===== src/rtl/opti_pkg.sv =====
// Shared types and constants for the SOS feeder: Q2.22 sample type,
// coefficient-bank layout and the feeder state encoding.
package opti_pkg;

  localparam int unsigned SAMPLE_W   = 24;
  localparam int unsigned CFG_ADDR_W = 3;

  // Signed Q2.22 sample / coefficient word
  typedef logic signed [SAMPLE_W-1:0] q2_22_t;

  // Coefficient select codes on cfg_addr; codes 5..7 are ignored
  localparam logic [CFG_ADDR_W-1:0] COEF_B0 = 3'd0;
  localparam logic [CFG_ADDR_W-1:0] COEF_B1 = 3'd1;
  localparam logic [CFG_ADDR_W-1:0] COEF_B2 = 3'd2;
  localparam logic [CFG_ADDR_W-1:0] COEF_A1 = 3'd3;
  localparam logic [CFG_ADDR_W-1:0] COEF_A2 = 3'd4;

  // One full biquad coefficient set
  typedef struct packed {
    q2_22_t b0;
    q2_22_t b1;
    q2_22_t b2;
    q2_22_t a1;
    q2_22_t a2;
  } coef_set_t;

  typedef enum logic [1:0] {
    ST_IDLE   = 2'd0,
    ST_ISSUE  = 2'd1,
    ST_WAIT   = 2'd2,
    ST_COMMIT = 2'd3
  } feeder_state_t;

  // Return cur with the addressed coefficient replaced; unknown codes leave it intact
  function automatic coef_set_t coef_write(input coef_set_t cur,
                                           input logic [CFG_ADDR_W-1:0] addr,
                                           input q2_22_t val);
    coef_set_t nxt;
    nxt = cur;
    case (addr)
      COEF_B0: nxt.b0 = val;
      COEF_B1: nxt.b1 = val;
      COEF_B2: nxt.b2 = val;
      COEF_A1: nxt.a1 = val;
      COEF_A2: nxt.a2 = val;
      default: nxt = cur;
    endcase
    return nxt;
  endfunction

endpackage


===== src/rtl/opti_sync_fifo.sv =====
// Single-clock first-word-fall-through FIFO. DEPTH must be a power of two.
// Pushes into a full FIFO are dropped, even when a pop happens the same cycle.
module opti_sync_fifo #(
  parameter int unsigned WIDTH = 24,
  parameter int unsigned DEPTH = 8
) (
  input  logic             clk,
  input  logic             rst_n,
  input  logic             push,
  input  logic [WIDTH-1:0] wr_data,
  input  logic             pop,
  output logic [WIDTH-1:0] rd_data,
  output logic             full,
  output logic             empty
);

  localparam int unsigned PTR_W = (DEPTH > 1) ? $clog2(DEPTH) : 1;
  localparam int unsigned CNT_W = $clog2(DEPTH + 1);

  logic [WIDTH-1:0] mem [DEPTH];
  logic [PTR_W-1:0] wr_ptr;
  logic [PTR_W-1:0] rd_ptr;
  logic [CNT_W-1:0] count;
  logic             push_ok;
  logic             pop_ok;

  assign full    = (count == CNT_W'(DEPTH));
  assign empty   = (count == '0);
  assign push_ok = push && !full;
  assign pop_ok  = pop && !empty;
  assign rd_data = mem[rd_ptr];

  // Pointer and occupancy tracking; pointers wrap naturally at the power-of-two depth
  always_ff @(posedge clk or negedge rst_n) begin
    if (!rst_n) begin
      wr_ptr <= '0;
      rd_ptr <= '0;
      count  <= '0;
    end else begin
      if (push_ok) wr_ptr <= wr_ptr + PTR_W'(1);
      if (pop_ok)  rd_ptr <= rd_ptr + PTR_W'(1);
      case ({push_ok, pop_ok})
        2'b10:   count <= count + CNT_W'(1);
        2'b01:   count <= count - CNT_W'(1);
        default: count <= count;
      endcase
    end
  end

  // Storage array, no reset needed since reads are gated by occupancy
  always_ff @(posedge clk) begin
    if (push_ok) mem[wr_ptr] <= wr_data;
  end

endmodule


===== src/rtl/opti_sos_feeder.sv =====
// Feeds buffered samples one at a time into a biquad (SOS) section and owns
// its coefficient bank. Only one sample is in flight, so the section's
// feedback state is settled before the next issue. Coefficient commits are
// deferred to a sample boundary and copied atomically.
// Optional build macro OPTI_FEEDER_STATS_EN adds issued_cnt / timeout_cnt.
module opti_sos_feeder
  import opti_pkg::*;
#(
  parameter int unsigned FIFO_DEPTH     = 8,
  parameter int unsigned RESULT_TIMEOUT = 64
) (
  input  logic                  clk,
  input  logic                  rst_n,
  input  logic                  s_valid,
  output logic                  s_ready,
  input  logic [SAMPLE_W-1:0]   s_data,
  input  logic                  cfg_we,
  input  logic [CFG_ADDR_W-1:0] cfg_addr,
  input  logic [SAMPLE_W-1:0]   cfg_wdata,
  input  logic                  cfg_commit,
  output logic                  sos_valid,
  output logic [SAMPLE_W-1:0]   sos_data,
  output logic [SAMPLE_W-1:0]   b0,
  output logic [SAMPLE_W-1:0]   b1,
  output logic [SAMPLE_W-1:0]   b2,
  output logic [SAMPLE_W-1:0]   a1,
  output logic [SAMPLE_W-1:0]   a2,
  input  logic                  sos_done,
  output logic                  busy,
  output logic                  timeout_err
`ifdef OPTI_FEEDER_STATS_EN
  ,
  output logic [31:0]           issued_cnt,
  output logic [15:0]           timeout_cnt
`endif
);

  localparam int unsigned TMO_W = $clog2(RESULT_TIMEOUT + 1);

  feeder_state_t       state;
  feeder_state_t       state_d;
  logic                issue_start_c;
  logic                commit_c;
  logic                tmo_hit_c;
  logic                pending;
  logic [TMO_W-1:0]    wait_cnt;
  coef_set_t           shadow;
  coef_set_t           active;
  logic                fifo_full;
  logic                fifo_empty;
  logic [SAMPLE_W-1:0] fifo_rd_data;

  opti_sync_fifo #(
    .WIDTH (SAMPLE_W),
    .DEPTH (FIFO_DEPTH)
  ) u_fifo (
    .clk     (clk),
    .rst_n   (rst_n),
    .push    (s_valid && !fifo_full),
    .wr_data (s_data),
    .pop     (issue_start_c),
    .rd_data (fifo_rd_data),
    .full    (fifo_full),
    .empty   (fifo_empty)
  );

  assign s_ready = !fifo_full;
  assign busy    = (state != ST_IDLE) || !fifo_empty;
  assign b0      = active.b0;
  assign b1      = active.b1;
  assign b2      = active.b2;
  assign a1      = active.a1;
  assign a2      = active.a2;

  // State register
  always_ff @(posedge clk or negedge rst_n) begin
    if (!rst_n) state <= ST_IDLE;
    else        state <= state_d;
  end

  // Next-state and control strobes; commits win over issues at a boundary
  always_comb begin
    state_d       = state;
    issue_start_c = 1'b0;
    commit_c      = 1'b0;
    tmo_hit_c     = 1'b0;
    case (state)
      ST_IDLE: begin
        if (pending) begin
          state_d = ST_COMMIT;
        end else if (!fifo_empty) begin
          state_d       = ST_ISSUE;
          issue_start_c = 1'b1;
        end
      end
      ST_ISSUE: state_d = ST_WAIT;
      ST_WAIT: begin
        if (sos_done) begin
          state_d = ST_IDLE;
        end else if (wait_cnt == TMO_W'(RESULT_TIMEOUT - 1)) begin
          state_d   = ST_IDLE;
          tmo_hit_c = 1'b1;
        end
      end
      ST_COMMIT: begin
        commit_c = 1'b1;
        state_d  = ST_IDLE;
      end
      default: state_d = ST_IDLE;
    endcase
  end

  // Cycles spent in WAIT for the current sample
  always_ff @(posedge clk or negedge rst_n) begin
    if (!rst_n)                wait_cnt <= '0;
    else if (state == ST_WAIT) wait_cnt <= wait_cnt + TMO_W'(1);
    else                       wait_cnt <= '0;
  end

  // Issue strobe and sample, popped on entry to ISSUE so they are visible during it
  always_ff @(posedge clk or negedge rst_n) begin
    if (!rst_n) begin
      sos_valid <= 1'b0;
      sos_data  <= '0;
    end else begin
      sos_valid <= issue_start_c;
      if (issue_start_c) sos_data <= fifo_rd_data;
    end
  end

  // Commit request; a new request in the copy cycle stays pending for another copy
  always_ff @(posedge clk or negedge rst_n) begin
    if (!rst_n)          pending <= 1'b0;
    else if (cfg_commit) pending <= 1'b1;
    else if (commit_c)   pending <= 1'b0;
  end

  // Shadow and active banks; the copy reads the shadow before any same-cycle write
  always_ff @(posedge clk or negedge rst_n) begin
    if (!rst_n) begin
      shadow <= '0;
      active <= '0;
    end else begin
      if (cfg_we)   shadow <= coef_write(shadow, cfg_addr, cfg_wdata);
      if (commit_c) active <= shadow;
    end
  end

  // Sticky timeout flag
  always_ff @(posedge clk or negedge rst_n) begin
    if (!rst_n)         timeout_err <= 1'b0;
    else if (tmo_hit_c) timeout_err <= 1'b1;
  end

`ifdef OPTI_FEEDER_STATS_EN
  // Issue counter (wraps) and saturating timeout counter
  always_ff @(posedge clk or negedge rst_n) begin
    if (!rst_n) begin
      issued_cnt  <= '0;
      timeout_cnt <= '0;
    end else begin
      if (issue_start_c) issued_cnt <= issued_cnt + 32'd1;
      if (tmo_hit_c && (timeout_cnt != 16'hFFFF)) timeout_cnt <= timeout_cnt + 16'd1;
    end
  end
`endif

endmodule


===== config.mk =====
export PLATFORM = ihp-sg13g2
export DESIGN_NAME = opti_sos_feeder
export DESIGN_NICKNAME = d
export VERILOG_FILES = /design/src/rtl/opti_pkg.sv /design/src/rtl/opti_sync_fifo.sv /design/src/rtl/opti_sos_feeder.sv
export SDC_FILE = /design/constraint.sdc
export NUM_CORES = 1
export LEC_CHECK = 0
export BUFFER_PORTS_ARGS = -buffer_cell sg13g2_buf_2
export CORE_UTILIZATION = 62
export DETAILED_ROUTE_END_ITERATION = 16
export HOLD_SLACK_MARGIN = 0.03
export PLACE_DENSITY_LB_ADDON = 0.3
export SYNTH_ARGS = -nofsm -noshare
export SYNTH_HDL_FRONTEND = slang
export SYNTH_SLANG_ARGS = --single-unit

===== constraint.sdc =====
create_clock -name clk -period 3.1 [get_ports clk]
set_clock_uncertainty 0.1 [all_clocks]
set_input_delay 0.31 -clock clk [delete_from_list [all_inputs] [get_ports clk]]
set_output_delay 0.31 -clock clk [all_outputs]
set_load 0.02 [all_outputs]

==> results.yml <==
outcome:
  outcome: "complete, but fails checks"
  violations_in_the_final_reports: "max-fanout violations"
cts:
  clk-insertion-delay-late_ns: 0.39
  worst_setup_hold_path_clk_slew_ns: 0.02
  clock-root-buffer: "buf_8"
  cts_tree: "built"
  post_cts_resized: 0
  clock_path_buffers: 3
  cts_htree_levels: 4
  cts_made_buffers: 77
  clock_sink_count: 478
synthesis:
  yosysSeqAreaShare_pct: 64.4
  postSynthRegisterBits: 478
  post_synth_inst_count: 1259
  yosysWarningCount: 1
  synth_area_per_cell_sq_um: 28.9
  count_of_different_cell_masters_after_synthesis: 34
  post_synth_instance_area_sq_um: 36400
final_layout:
  final_net_count: 1838
  fillerInstances: 2044
  most_used_cells_in_the_layout_excluding_fill_and_tap_cells: "dfrbpq_1, mux2_1, buf_2, tiehi, buf_1"
  mostFrequentLayoutCell: "dfrbpq_1"
  final_layout_size_suffix_gt1_share_pct: 16.5
  post_layout_nonfiller_instances: 1784
  area_growth_syn_to_layout_pct: 18.5
  antenna_cells_inserted: 0
  multi_input_combinational_cell_area_sq_um: 11400
  final-seq-area_sq_um: 23400
sta:
  finalSetupTns_ns: 0
  period_needed_ns: 1.97
  timing.final.crit_share_pct: 63.4
  fanout_violations: 1
  maxSlewViolCount: 0
  max-slew-margin-rel_pct: 68.9
  whs_ns: 0.0656
  timing.fmax_mhz: 509
  timing.final.hold_violations: 0
  tightest_slew_ns: 0.781
  setup_violations: 0
  grt_setup_unrepaired: "no"
global_route:
  antenna_violations_before_repair: 0
  grt_pass1_vias: 12200
  largest_net_degree_at_the_start_of_global_routing: 17
  grt_first_pass_wirelength_um: 90900
  grt_remaining_overflow: 0
  global_route_total_usage_across_every_layer_pct: 10.1
power_and_ir_drop:
  peakVddDrop_v: 0.00645
  p_per_area_nw_per_um2: 552
  power.static_leakage_nw: 1300
floorplan:
  core-area_sq_um: 57600
  die-area_sq_um: 76900
  top_level_ports: 205
  start_util_pct: 63.2
  dieWidth_um: 277
  placementRows: 63
  tap_cells: 0
  die-height_um: 277
detailed_routing:
  antenna_left: 0
  residual_drc_count: 0
  routedWlPerCell_um: 33.3
  firstDrtPassIters: 4
  detail_route.iter0.violations: 468
  via_count: 11000
  wirelength_um: 59400
  detail_route.vias_per_cell: 6.16
placement:
  place.gp.congestion: 0.481
  port_buffers: 204
  place.detailed.instances: 1681
  hpwl_um: 43000
worst_setup_path:
  required_ns: 3.27
  startpoint_type: "flip-flop"
  crit_type: "flip-flop to flip-flop"
  timing.critical_path.from: "u_fifo.count[0]$_DFFE_PN0P_"
  critPathArrivalTime_ns: 2.14
  crit-reg2reg-launch: "u_fifo.count[0]$_DFFE_PN0P_"
  worst-path-max-fanout: 8
  worst_setup_path_end_kind: "flip-flop"
flow_run:
  cap_viol_max_count: 0
min_path:
  hold_path_startpoint: "cfg_wdata[19]"
  hp-class: "primary input to flip-flop"
==> critical path: stages (launching register included) <==
cell      delay (ns)
dfrbpq_1        0.20
nor3_2          0.06
a21oi_2         0.13
buf_1           0.18
nand4_1         0.67
buf_1           0.32
mux2_2          0.19
==> path summary, 6_finish.rpt <==
path	end	slack, ns	cells after the start
setup / recovery	u_fifo.mem[3][23]$_DFFE_PP_	1.13	6
hold / removal	shadow[43]$_DFFE_PN0P_	0.07	2
setup reg to reg	u_fifo.mem[3][23]$_DFFE_PP_	1.13	6
hold reg to reg	timeout_err$_DFFE_PN0P_	0.20	1
max in group asynchronous	b2[18]$_DFFE_PN0P_	1.93	5
min in group asynchronous	shadow[73]$_DFFE_PN0P_	0.24	2
==> stage by stage <==
stage	setup WS [ns]	utilization, %	area, sq um	power, mW
2_1_floorplan	1.79	-	37800	16.7
3_3_place_gp	1.03	67.9	39100	18.1
3_5_place_dp	0.956	67.9	39100	18.2
4_1_cts	1.16	74.8	43100	23.9
5_1_grt	1.03	74.8	43100	24.7
6_report	1.13	74.8	43100	23.8
==> power by group <==
part / switching, mW / internal (mW) / total (mW)
Clock: 1.83 / 3.77 / 5.60
Sequential: 1.03 / 11.9 / 12.9
Combinational: 2.20 / 3.08 / 5.27
Total: 5.06 / 18.7 / 23.8
==> timing repair <==
action / CTS / global route
hold buffers: 18 / 3
setup buffers: 0 / 0
endpoints found under the hold margin: 65 / 6
==> layer usage <==
metal | global-route usage [%] | vias up | routed length, um
Metal2 | 24.1 | 5095 | 30700
Metal4 | 0.0504 | 4 | 893
Metal1 | - | 5777 | -
Metal5 | 0 | - | 15
Metal3 | 16.9 | 113 | 27800
==> synthesized netlist by cell type <==
master,number,area share (%)
dfrbpq_1,478,64
mux2_1,429,21
a21oi_1,49,1.2
buf_2,48,1.2
mux4_1,48,5.0
nor2_1,38,0.76
nor2b_1,27,0.67
buf_1,26,0.52
buf_8,17,1.1
buf_4,16,0.64
nand3_1,10,0.25
xnor2_1,9,0.36
nand2_1,8,0.16
and4_1,7,0.28
buf_16,6,0.75
inv_1,5,0.075
xor2_1,5,0.20
and2_1,4,0.10
nor4_1,4,0.12
mux2_2,3,0.16
nor3_1,3,0.075
o21ai_1,3,0.075
a21o_1,2,0.070
nand2b_1,2,0.050
nand4_1,2,0.060
or3_1,2,0.070
a21oi_2,1,0.040
a221oi_1,1,0.040
and3_1,1,0.035
inv_2,1,0.020
nand3b_1,1,0.035
nor3_2,1,0.045
or2_1,1,0.025
tiehi,1,0.020
==> kinds of logic (layout without fill, tap and decap cells) <==
group | count (synthesis) | after routing | synth area share (%)
buffers and inverters | 119 | 453 | 4.30
AO/OA/AOI/OAI | 56 | 56 | 1.45
multiplexers | 480 | 480 | 26.6
XOR/XNOR | 14 | 14 | 0.559
flip-flops | 478 | 478 | 64.4
other | 1 | 192 | 0.0199
AND/OR/NAND/NOR | 111 | 111 | 2.73
==> state kept, by name, summed over array words and instances (netlist names) <==
name           flops
pending            1
shadow           120
a1                24
timeout_err        1
b0                24
b1                24
u_fifo.count       4
sos_valid          1
u_fifo.wr_ptr      3
b2                24
sos_data          24
wait_cnt           7
u_fifo.mem       192
state              2
u_fifo.rd_ptr      3
a2                24
==> layout make-up <==
cell class                 instances  area share, %
inverter                           6         0.0800
sequential                       478           54.3
clock inverter                     1         0.0168
multi-input combinational        661           26.4
tie                              192           3.23
clock buffer                      81           8.47
timing repair buffer             365           7.46
Power figures use the tool's default switching activity.
